`src/rtl/sprite_rom_arbiter.sv`:
```
// rtl/sprite_rom_arbiter.sv - round-robin sprite ROM read arbiter with latency-tracked response routing
// Optional build macro: SPRITE_ARB_PRIO0_EN (requester 0 gets absolute priority).
module sprite_rom_arbiter #(
    parameter int N_REQ  = 4,
    parameter int ADDR_W = 13,
    parameter int DATA_W = 12,
    parameter int RD_LAT = 2
) (
    input  logic                    clk,
    input  logic                    rst_n,
    input  logic [N_REQ-1:0]        req,
    input  logic [N_REQ*ADDR_W-1:0] req_addr,
    output logic [N_REQ-1:0]        gnt,
    output logic [N_REQ-1:0]        rsp_valid,
    output logic [DATA_W-1:0]       rsp_data,
    output logic                    mem_en,
    output logic [ADDR_W-1:0]       mem_addr,
    input  logic [DATA_W-1:0]       mem_data,
    output logic                    busy
);
    localparam int IDX_W = $clog2(N_REQ);
    localparam logic [IDX_W-1:0] LAST_IDX = IDX_W'(N_REQ - 1);

    logic [IDX_W-1:0]  ptr_q, ptr_d;
    logic [ADDR_W-1:0] addr_q;
    logic              vld_q [RD_LAT];
    logic [IDX_W-1:0]  id_q  [RD_LAT];

    logic [N_REQ-1:0]  rr_req;
    logic [N_REQ-1:0]  masked;
    logic [IDX_W-1:0]  gnt_idx;
    logic              gnt_any;

    // Requests at or above ptr win first; otherwise wrap to the lowest asserted request.
    always_comb begin
        rr_req = req;
`ifdef SPRITE_ARB_PRIO0_EN
        rr_req[0] = 1'b0;
`endif
        masked  = rr_req & ~((N_REQ'(1) << ptr_q) - N_REQ'(1));
        gnt_any = |rr_req;
        gnt_idx = '0;
        for (int i = N_REQ - 1; i >= 0; i--) begin
            if (rr_req[i]) gnt_idx = IDX_W'(i);
        end
        if (|masked) begin
            for (int i = N_REQ - 1; i >= 0; i--) begin
                if (masked[i]) gnt_idx = IDX_W'(i);
            end
        end
`ifdef SPRITE_ARB_PRIO0_EN
        if (req[0]) begin
            gnt_any = 1'b1;
            gnt_idx = '0;
        end
`endif
        if (!rst_n) gnt_any = 1'b0;

        gnt = '0;
        if (gnt_any) gnt[gnt_idx] = 1'b1;
        mem_en   = gnt_any;
        mem_addr = gnt_any ? req_addr[int'(gnt_idx)*ADDR_W +: ADDR_W] : addr_q;

        ptr_d = ptr_q;
`ifdef SPRITE_ARB_PRIO0_EN
        if (gnt_any && gnt_idx != '0) begin
            ptr_d = (gnt_idx == LAST_IDX) ? IDX_W'(1) : gnt_idx + IDX_W'(1);
        end
`else
        if (gnt_any) begin
            ptr_d = (gnt_idx == LAST_IDX) ? '0 : gnt_idx + IDX_W'(1);
        end
`endif
    end

    always_ff @(posedge clk or negedge rst_n) begin
        if (!rst_n) begin
            ptr_q  <= '0;
            addr_q <= '0;
            for (int s = 0; s < RD_LAT; s++) begin
                vld_q[s] <= 1'b0;
                id_q[s]  <= '0;
            end
        end else begin
            ptr_q    <= ptr_d;
            addr_q   <= mem_addr;
            vld_q[0] <= gnt_any;
            id_q[0]  <= gnt_idx;
            for (int s = 1; s < RD_LAT; s++) begin
                vld_q[s] <= vld_q[s-1];
                id_q[s]  <= id_q[s-1];
            end
        end
    end

    always_comb begin
        rsp_valid = '0;
        if (vld_q[RD_LAT-1]) rsp_valid[id_q[RD_LAT-1]] = 1'b1;
        busy = 1'b0;
        for (int s = 0; s < RD_LAT; s++) busy = busy | vld_q[s];
    end

    assign rsp_data = mem_data;

endmodule

```
`config.mk`:
```
export PLATFORM = ihp-sg13g2
export DESIGN_NAME = sprite_rom_arbiter
export DESIGN_NICKNAME = d
export VERILOG_FILES = /design/src/rtl/sprite_rom_arbiter.sv
export SDC_FILE = /design/constraint.sdc
export NUM_CORES = 1
export LEC_CHECK = 0
export BUFFER_PORTS_ARGS = -buffer_cell sg13g2_buf_4
export CAP_MARGIN = 15
export CORE_MARGIN = 30
export CORE_UTILIZATION = 44
export DETAILED_ROUTE_END_ITERATION = 10
export PLACE_DENSITY = 0.85
export SYNTH_ARGS = -nofsm -noshare
export SYNTH_HDL_FRONTEND = slang
export SYNTH_SLANG_ARGS = --single-unit
```
`constraint.sdc`:
```
create_clock -name clk -period 1.31 [get_ports clk]
set_clock_uncertainty 0.1 [all_clocks]
set_input_delay 0.262 -clock clk [delete_from_list [all_inputs] [get_ports clk]]
set_output_delay 0.262 -clock clk [all_outputs]
set_load 0.01 [all_outputs]
```
==> summary.md, run 1 <==
| Metric | Value |
|---|---|
| GR Metal3 Demand/Resource | `12.1%` |
| Cell count after synthesis | `between 150 and 200` |
| Final min period | `1820 ps` |
| #FFs+latches synth | `21` |
| Horiz. Die Dim | `between 100 and 150 um` |
| CP Cell Sequence | `buf_1 -> nor2b_2 -> a221oi_1 -> nor2_2 -> buf_4 -> a221oi_1 -> a22oi_1 -> buf_1 -> buf_1 -> buf_1 -> buf_1 -> buf_1 -> buf_1 -> buf_1` |
| Hold-fix buffers, CTS | `0` |
| WP data arrival | `~1800 ps` |
| Metal2 Use GR | `a little under a fifth` |
| Row count | `19` |
| PD cells | `593 nW/um^2` |
| Hold Path Stages | `0` |
| Slew Limit Headroom | `between 90% and 100%` |
| First-pass GRT wire length | `14700 um` |
| Status | `complete, but fails checks` |
| Finished Layout Cells | `~330` |
| Pre-antenna DRT Iters | `4` |
| Seq/Total Area, Yosys | `a little over 40%` |
| CTS Root Cell | `buf_4` |
| Period utilization | `139%` |
| Initial antenna violation count | `0` |
| Vias in the first global route | `roughly 2000` |
| Vias | `~2100` |
| Switching share of power | `between 20% and 30%` |
| Initial Utilization | `a little under half` |
| Most frequent cells in the layout | `82 x buf_4, 45 x buf_1, 36 x inv_1` |
| Top-area cell type share of the netlist area | `~41%` |
| Share of post-route cells with drive strength above 1 | `46.5%` |
| Most common cell after layout, fill and taps aside | `buf_4` |
| RD Place Congestion | `roughly 0.59` |
| Pin count of the biggest net entering global routing | `9` |
| Routed Antenna Nets | `0` |
| Crit path depth | `14` |
| Setup tns final | `-7650 ps` |
| Synth top area cells | `dfrbpq_1 41%, a221oi_1 8.0%, and3_1 8.0%` |
| Unique masters post-synth | `22` |
| # setup viols final | `27` |
| Crit path largest cell delay | `roughly 200 ps` |
| Nets | `396` |
| Layout Utilization | `between 80% and 90%` |
| Critical path's top delay family | `buffers and inverters` |
| WS Path Type | `reg2reg` |
| Taps Inserted | `0` |
| Critical path data required time | `roughly 1300 ps` |
| IO Pins | `between 100 and 150` |
| CTS Buf Count | `5` |
| CTS tree | `done` |
| Setup slack after layout | `-509 ps` |
| Type of the worst min-delay path | `reg2reg` |
| Total grt overflow | `0` |
| CP Launch Type | `flip-flop` |
| Peak supply drop | `8.30 mV` |
| R2R depth | `14` |
| Avg Vias per Cell | `approximately 6.4` |
| Combinational share of power | `about half` |
| # Max-Cap Violations | `0` |
| Clk sinks | `21` |
| Drt drc | `0` |
| Reg power frac | `approximately 40%` |
| Post-DR wirelength/cell | `about 35 um` |
| CORE AREA | `5410 sq um` |
| RSZ-0062 raised after global routing | `true` |
| Measured slew at the worst slew-check pin | `approximately 210 ps` |
| Synthesized area | `roughly 2500 sq um` |
| H-Tree Depth | `2` |
| Slowest-stage cell, CP | `dfrbpq_2` |
| Skew-Pair Late Insertion Delay | `200 ps` |
| Synth area leader | `dfrbpq_1` |
| Final Hold Fails | `0` |
| Clock share of power | `between 10 and 15%` |
| Reg clk slew, reported paths | `around 50 ps` |
| Clock Tree Buf Depth | `2` |
| Slew Viols, Final | `0` |
| Fmax achieved | `between 500 and 600 MHz` |
| Pleak | `104 nW` |
| PortBufs | `80` |
| Switching power total | `roughly 0.84 mW` |
| Max-fanout violation count | `0` |
| Iter 0 DRT Violations | `roughly 160` |
| Crit-path max FO | `6` |
| Placed Area | `around 4000 sq um` |
| Final non-filler cell area | `around 4700 sq um` |
| Pint | `approximately 2.0 mW` |
| Final WL | `between 10000 and 15000 um` |
| Die area | `18400 sq um` |
| Area grow syn2layout | `87.4%` |
| GR peak layer | `Metal2` |
| Diodes inserted | `0` |
| Worst Setup End Kind | `flip-flop` |
| DP Wirelength | `between 7000 and 8000 um` |
| CP bufs+invs | `9` |
| Synth Warn # | `1` |
| Gr usage total | `roughly 7.6%` |
| Most used cell, CP | `buf_1` |
| Syn Nets | `~250` |
| GR Util Metal4 | `less than 1%` |
| Avg Synthesized Cell Area | `13.9 sq um` |
| Failing checks | `negative setup slack` |
| Die H | `approximately 140 um` |
| Placed cells | `between 200 and 300` |
==> flip-flops by register name (all words and copies together) (netlist names) <==
name / cells
vld_q: 2
id_q: 4
ptr_q: 2
addr_q: 13
==> logic make-up (layout without fill, tap and decap cells) <==
family,count (synthesis),count (layout),share of synthesized area [%]
AOI/OAI and AO/OA,62,62,26.4
DFF,21,21,40.7
buffers and inverters,60,205,16.2
and+or+nand+nor,39,39,16.7
==> Yosys cell counts, drive strengths merged <==
cell	count
and3	16
buf	25
nor2	2
a22oi	13
and2	2
nand2b	6
dfrbpq	21
nand4	2
a21oi	18
nand2	3
o21ai	16
a221oi	14
inv	35
nor3	5
or2	2
a21o	1
nor2b	1
==> what timing repair did <==
action	CTS	global route
setup buffers	26	18
resized for setup	38	28
cloned	0	0
pin swaps	30	22
setup endpoints to repair	18	25
==> worst paths after layout <==
path | slack [ps] | end | start
max | -510 | addr_q[12]$_DFF_PN0_ | ptr_q[0]$_DFFE_PN0P_
min in group asynchronous | 390 | addr_q[12]$_DFF_PN0_ | rst_n
max in group asynchronous | 440 | vld_q[0]$_DFF_PN0_ | rst_n
min reg2reg | 100 | id_q[1]$_DFF_PN0_ | id_q[3]$_DFF_PN0_
max reg2reg | -510 | addr_q[12]$_DFF_PN0_ | ptr_q[0]$_DFFE_PN0P_
min | 100 | id_q[1]$_DFF_PN0_ | id_q[3]$_DFF_PN0_
==> power by group through the flow <==
stage	sequential, mW	clock [mW]	combinational [mW]
floorplan	1.11	0	0.432
global placement	1.12	0	0.946
detailed placement	1.12	0	0.970
CTS	1.12	0.307	1.16
global route	1.14	0.332	1.44
finish	1.13	0.311	1.36
==> per-stage QoR <==
step	setup slack [ps]	hold slack, ps	power [mW]
6_report	-509	104	2.81
5_1_grt	-535	118	2.91
4_1_cts	-308	98.3	2.59
3_5_place_dp	-275	87.2	2.09
3_3_place_gp	-237	84.8	2.06
2_1_floorplan	12.1	83.6	1.55
==> area by class of cell <==
| type | count | area, sq um |
|---|---|---|
| Clock inverter | 3 | 16.3 |
| Sequential cell | 21 | 1030 |
| Inverter | 35 | 216 |
| Timing Repair Buffer | 162 | 2180 |
| Clock buffer | 5 | 72.6 |
| Multi-Input combinational cell | 101 | 1210 |
| Fill cell | 164 | 680 |
==> layer usage <==
metal / up-vias / wire, um
Metal1: 930 / -
Metal2: 1004 / 5570
Metal3: 159 / 5010
Metal5: - / 0
Metal4: 0 / 982
==> worst reg2reg max path: cells and delay by family (launching register included) <==
family                 cells  stage delay (ps)
buffers and inverters      9              750
DFF                        1              200
and+or+nand+nor            2              170
AOI/OAI and AO/OA          3              490
Power figures use the tool's default switching activity.
==> inputs of run 2 (changes only) <==
- SETUP_SLACK_MARGIN: unset -> 0.2
==> summary.md, run 2 (synthesis gave the netlist of run 1 again) <==
| Metric | Value |
|---|---|
| Layout Utilization | `83.3% (-4.2 points)` |
| First-pass GRT wire length | `12600 um (-14%)` |
| # setup viols final | `25 (-7.4%)` |
| Diodes inserted | `0 (unchanged)` |
| Post-DR wirelength/cell | `31.7 um (-10%)` |
| Critical path data required time | `950 ps (-350 ps)` |
| Worst Setup End Kind | `output pin` |
| Pre-antenna DRT Iters | `4 (unchanged)` |
| CP Launch Type | `flip-flop` |
| Fmax achieved | `575 MHz (+4.6%)` |
| Hold Slack | `97.1 ps (-7.19 ps)` |
| WP data arrival | `1380 ps (-430 ps)` |
| Hold-critical path endpoint | `id_q[0]$_DFF_PN0_` |
| Reg-to-reg setup timing slack | `-340 ps (+170 ps)` |
| Crit-path max FO | `8 (+2)` |
| Clk sinks | `21 (unchanged)` |
| Pleak | `110 nW (+5.5%)` |
| Most used cell, CP | `o21ai_1` |
| Crit path largest cell delay | `220 ps (+20 ps)` |
| Total grt overflow | `0 (unchanged)` |
| Largest register FFs | `13 (unchanged)` |
| Initial antenna violation count | `0 (unchanged)` |
| Measured slew at the worst slew-check pin | `229 ps (+14.7 ps)` |
| Die area | `18400 sq um (unchanged)` |
| Reg2reg end | `addr_q[12]$_DFF_PN0_` |
| Final min period | `1740 ps (-79.3 ps)` |
| Slew Viols, Final | `0 (unchanged)` |
| Slew Limit Headroom | `90.9% (-0.58 points)` |
| Gr usage total | `6.45% (-1.1 points)` |
| Period utilization | `133% (-6.1 points)` |
| Routed Antenna Nets | `0 (unchanged)` |
| Max-fanout violation count | `0 (unchanged)` |
| Slowest-stage cell, CP | `dfrbpq_2` |
| Setup slack after layout | `-429 ps (+79.3 ps)` |
| Area grow syn2layout | `78.4%` |
| Skew-Pair Late Insertion Delay | `200 ps (about the same)` |
| Type of the worst min-delay path | `reg2reg` |
| DP Wirelength | `7360 um (-1.5%)` |
| Status | `complete, but fails checks` |
| Top flop regs | `addr_q: 13 flops, id_q: 4 flops` |
| Final Hold Fails | `0 (unchanged)` |
| CTS Buf Count | `5 (unchanged)` |
| CP Cell Sequence | `nand2b_1 -> buf_1 -> nand2_1 -> o21ai_1 -> buf_2 -> buf_8 -> o21ai_1 -> a22oi_1 -> buf_4` |
| Row count | `19 (unchanged)` |
| Hold Path Stages | `0 (unchanged)` |
| # Max-Cap Violations | `0 (unchanged)` |
| Die H | `136 um (unchanged)` |
| RD Place Congestion | `0.552 (-5.7%)` |
| Most frequent cells in the layout | `88 x buf_4, 47 x buf_1, 36 x inv_1` |
| Vias in the first global route | `1775 (-13%)` |
| Vias | `1926 (-8.0%)` |
| Pin count of the biggest net entering global routing | `9 (unchanged)` |
| IO Pins | `105 (unchanged)` |
| Final WL | `10100 um (-13%)` |
| Share of post-route cells with drive strength above 1 | `43.7% (-2.8 points)` |
| Initial Utilization | `46.7% (unchanged)` |
| Clock Tree Buf Depth | `2 (unchanged)` |
| H-Tree Depth | `2 (unchanged)` |
| CTS tree | `done` |
| RSZ-0062 raised after global routing | `true` |
| Overall power | `2.62 mW (-6.7%)` |
| WS Path Type | `reg2out` |
| Most common cell after layout, fill and taps aside | `buf_4` |
| CORE AREA | `5410 sq um (unchanged)` |
| Iter 0 DRT Violations | `164 (+0.61%)` |
| PD cells | `581 nW/um^2 (-2.0%)` |
| Reg-to-Reg Start | `ptr_q[0]$_DFFE_PN0P_` |
| Drt drc | `0 (unchanged)` |
| Taps Inserted | `0 (unchanged)` |
| Failing checks | `negative setup slack` |
| Nets | `387 (-2.3%)` |
| Avg Vias per Cell | `6.06 (-5.4%)` |
| Layout fillers | `186 (+13%)` |
| CTS Root Cell | `buf_4` |
| Hold_sp | `id_q[2]$_DFF_PN0_` |
| Horiz. Die Dim | `136 um (unchanged)` |
| Largest register by flop count | `addr_q` |
| Reg clk slew, reported paths | `50 ps (about the same)` |
| R2R depth | `15 (+1)` |
| PortBufs | `80 (unchanged)` |
| Peak supply drop | `23.2 mV (+180%)` |
==> run 2: per-stage QoR <==
stage	instances	worst slack [ps]	instance area [sq um]	TNS [ps]
CTS	311	-357	4290	-5380
finish	318	-429	4510	-7030
detailed placement	283	-285	3990	-4260
floorplan	182	24.6	2640	0
global placement	283	-252	3990	-3590
global route	318	-519	4510	-8910
==> run 2: final cells by class <==
type	instances	area, sq um	share of cell area (%)
multi-input cells	101	1200	26.6
clock buffers	5	72.6	1.61
clock inverters	3	16.3	0.362
inverters	35	205	4.55
repair buffers	153	1980	43.9
flip-flops and latches	21	1030	22.9
==> run 2: critical path, delay by kind of cell (launching register included) <==
| family | cells | cell delay [ps] |
|---|---|---|
| compound gates | 3 | 340 |
| buf+inv | 4 | 450 |
| flops | 1 | 220 |
| simple gates | 2 | 170 |
==> run 2: where the power goes <==
part	switching, mW	total [mW]	internal (mW)
clock	0.167	0.315	0.148
combinational	0.538	1.17	0.634
sequential	0.0533	1.13	1.08
==> run 2: how the worst max path moves through the flow <==
| stage | slack (ps) | from | to | cells after the start |
|---|---|---|---|---|
| finish | -430 | ptr_q[0]$_DFFE_PN0P_ | mem_addr[11] | 9 |
| global route | -520 | ptr_q[0]$_DFFE_PN0P_ | mem_addr[11] | 9 |
| CTS | -360 | ptr_q[0]$_DFFE_PN0P_ | mem_addr[2] | 7 |
| global placement | -250 | req[3] | mem_addr[1] | 9 |
| floorplan | 20 | req[3] | mem_addr[10] | 7 |
| detailed placement | -290 | req[3] | mem_addr[0] | 9 |
==> run 2: per-layer routing <==
metal	global-route usage, %	vias to the layer above	wire length (um)
Metal2	18.0	898	5440
Metal5	0	-	1
Metal3	8.81	114	3820
Metal4	0.0505	2	823
Metal1	-	912	-
==> run 2: repair_timing <==
| item | in CTS | in global routing |
|---|---|---|
| endpoints found under the setup margin | 32 | 35 |
| hold buffers | 0 | 0 |
| pin swaps | 25 | 23 |
| setup buffers | 20 | 7 |
| gates resized for setup | 14 | 24 |
==> inputs of run 3 (changes only) <==
- CELL_PAD_IN_SITES_DETAIL_PLACEMENT: unset -> 2
- CELL_PAD_IN_SITES_GLOBAL_PLACEMENT: unset -> 2
- CORE_UTILIZATION: 44 -> 24
==> summary.md, run 3 (synthesis gave the netlist of run 1 again) <==
| Metric | Value |
|---|---|
| Layout fillers | `726 (+290%)` |
| H-Tree Depth | `2 (unchanged)` |
| IO Pins | `105 (unchanged)` |
| PortBufs | `80 (unchanged)` |
| Crit-path max FO | `4 (-4)` |
| Placed Area | `3960 sq um (-0.77%)` |
| Measured slew at the worst slew-check pin | `264 ps (+35.4 ps)` |
| Sequential Area | `1030 sq um (unchanged)` |
| Fmax achieved | `562 MHz (-2.3%)` |
| Most common cell after layout, fill and taps aside | `buf_4` |
| First-pass GRT wire length | `15100 um (+19%)` |
| Initial antenna violation count | `0 (unchanged)` |
| Initial Utilization | `24.2% (-22 points)` |
| Finished Layout Cells | `316 (-0.63%)` |
| Row count | `27 (+8)` |
| Area grow syn2layout | `72.1%` |
| DP Wirelength | `8640 um (+17%)` |
| Setup slack after layout | `-471 ps (-41.2 ps)` |
| Pint | `1.84 mW (-1.1%)` |
| Pin count of the biggest net entering global routing | `9 (unchanged)` |
| RSZ-0062 raised after global routing | `true` |
| Share of post-route cells with drive strength above 1 | `42.1% (-1.6 points)` |
| Clock share of power | `11.8% (-0.3 points)` |
| Switching power total | `0.754 mW (-0.70%)` |
| Final WL | `11300 um (+12%)` |
| Diodes inserted | `0 (unchanged)` |
| Final Hold Fails | `0 (unchanged)` |
| Period utilization | `136% (+3.1 points)` |
| Die H | `163 um (+20%)` |
| # Max-Cap Violations | `0 (unchanged)` |
| Largest register FFs | `13 (unchanged)` |
| Taps Inserted | `0 (unchanged)` |
| Gr usage total | `5.35% (-1.1 points)` |
| Final non-filler cell area | `4350 sq um (-3.5%)` |
| # setup viols final | `26 (+4.0%)` |
| Die area | `26400 sq um (+43%)` |
| CORE AREA | `10400 sq um (+93%)` |
| Vias in the first global route | `1974 (+11%)` |
| CP Launch Type | `flip-flop` |
| Vias | `1801 (-6.5%)` |
| Pre-antenna DRT Iters | `4 (unchanged)` |
| Switching share of power | `29.1% (+0.071 points)` |
| Combinational share of power | `44.6% (-0.2 points)` |
| CTS Buf Count | `5 (unchanged)` |
| Pleak | `410 nW (+270%)` |
| WP data arrival | `1770 ps (+390 ps)` |
| Worst Setup End Kind | `flip-flop` |
| Post-DR wirelength/cell | `35.8 um (+13%)` |
| Clk sinks | `21 (unchanged)` |
| Reg clk slew, reported paths | `50 ps (about the same)` |
| Peak supply drop | `5.95 mV (-74%)` |
| Clock Tree Buf Depth | `2 (unchanged)` |
| Max-fanout violation count | `0 (unchanged)` |
| Nets | `385 (-0.52%)` |
| Iter 0 DRT Violations | `108 (-34%)` |
| Slew Viols, Final | `0 (unchanged)` |
| Routed Antenna Nets | `0 (unchanged)` |
| RD Place Congestion | `0.527 (-4.6%)` |
| Skew-Pair Late Insertion Delay | `200 ps (about the same)` |
| Type of the worst min-delay path | `reg2reg` |
| Failing checks | `negative setup slack` |
| Reg power frac | `43.7% (+0.6 points)` |
| Slew Limit Headroom | `89.5% (-1.4 points)` |
| Top flop regs | `addr_q: 13 flops, id_q: 4 flops` |
| Critical path data required time | `1300 ps (+350 ps)` |
| Largest register by flop count | `addr_q` |
| CTS Root Cell | `buf_4` |
| Avg Vias per Cell | `5.70 (-5.9%)` |
| Final min period | `1780 ps (+41.2 ps)` |
| Place WS | `-313 ps (-27.4 ps)` |
| Setup tns final | `-7010 ps (+14.1 ps)` |
| Placed cells | `283 (unchanged)` |
| Most frequent cells in the layout | `91 x buf_4, 43 x buf_1, 36 x inv_1` |
| Total grt overflow | `0 (unchanged)` |
| Multi-input gate area | `1150 sq um (-3.8%)` |
| Horiz. Die Dim | `163 um (+20%)` |
| Status | `complete, but fails checks` |
| PD cells | `596 nW/um^2 (+2.7%)` |
| CTS tree | `done` |
| Hold-fix buffers, CTS | `0 (unchanged)` |
| Drt drc | `0 (unchanged)` |
| WS Path Type | `reg2reg` |
run 3: cell count changes in the layout (fill, tap and decap cells not counted), sizes merged:
| cell | before | now |
|---|---|---|
| buf | 158 | 156 |
run 3: worst max-delay path, stage by stage (launching register included):
cell	delay, ps
dfrbpq_2	200
nand2b_2	120
a221oi_1	170
nor2_2	120
buf_8	100
a221oi_1	210
a22oi_1	150
buf_1	110
buf_1	70
buf_1	60
buf_1	60
buf_1	60
buf_2	70
buf_2	80
run 3: power groups by stage:
stage,clock (mW),combinational [mW],sequential [mW]
finish,0.305,1.16,1.13
global route,0.338,1.25,1.14
CTS,0.307,1.07,1.12
detailed placement,0,0.976,1.13
global placement,0,0.940,1.12
floorplan,0,0.492,1.12
run 3: through the flow:
stage / total power [mW] / hold slack (ps) / util (%)
CTS: 2.50 / 98.6 / 40.4
finish: 2.59 / 96.6 / 41.7
global route: 2.73 / 99.0 / 41.7
global placement: 2.06 / 83.9 / 37.9
floorplan: 1.61 / 83.6 / -
detailed placement: 2.11 / 86.6 / 37.9
run 3: area by class of cell:
type / instances / area share [%]
multi-input combinational: 101 / 26.5
timing repair buffer: 151 / 43.2
inverter: 35 / 4.47
clock inverter: 3 / 0.376
sequential: 21 / 23.8
clock buffer: 5 / 1.67
run 3: final timing paths:
kind                       slack [ps]            startpoint  depth (start not counted)              endpoint
min in group asynchronous         410                 rst_n                          2   addr_q[8]$_DFF_PN0_
hold reg to reg                   100     id_q[3]$_DFF_PN0_                          0     id_q[1]$_DFF_PN0_
setup / recovery                 -470  ptr_q[0]$_DFFE_PN0P_                         13  addr_q[12]$_DFF_PN0_
hold / removal                    100     id_q[3]$_DFF_PN0_                          0     id_q[1]$_DFF_PN0_
max in group asynchronous         370                 rst_n                          3   addr_q[4]$_DFF_PN0_
setup reg to reg                 -470  ptr_q[0]$_DFFE_PN0P_                         13  addr_q[12]$_DFF_PN0_
run 3: timing repair:
| item | in CTS | in global routing |
|---|---|---|
| gates cloned | 0 | 0 |
| resized for setup | 11 | 12 |
| pin swaps | 22 | 16 |
| endpoints found under the setup margin | 33 | 36 |
| setup buffers | 17 | 8 |
run 3: routing by layer:
layer	GRT usage [%]	wire length, um	up-vias
Metal1	-	-	906
Metal2	14.7	6650	853
Metal3	7.38	4160	42
Metal4	0.188	491	0
Metal5	0	0	-
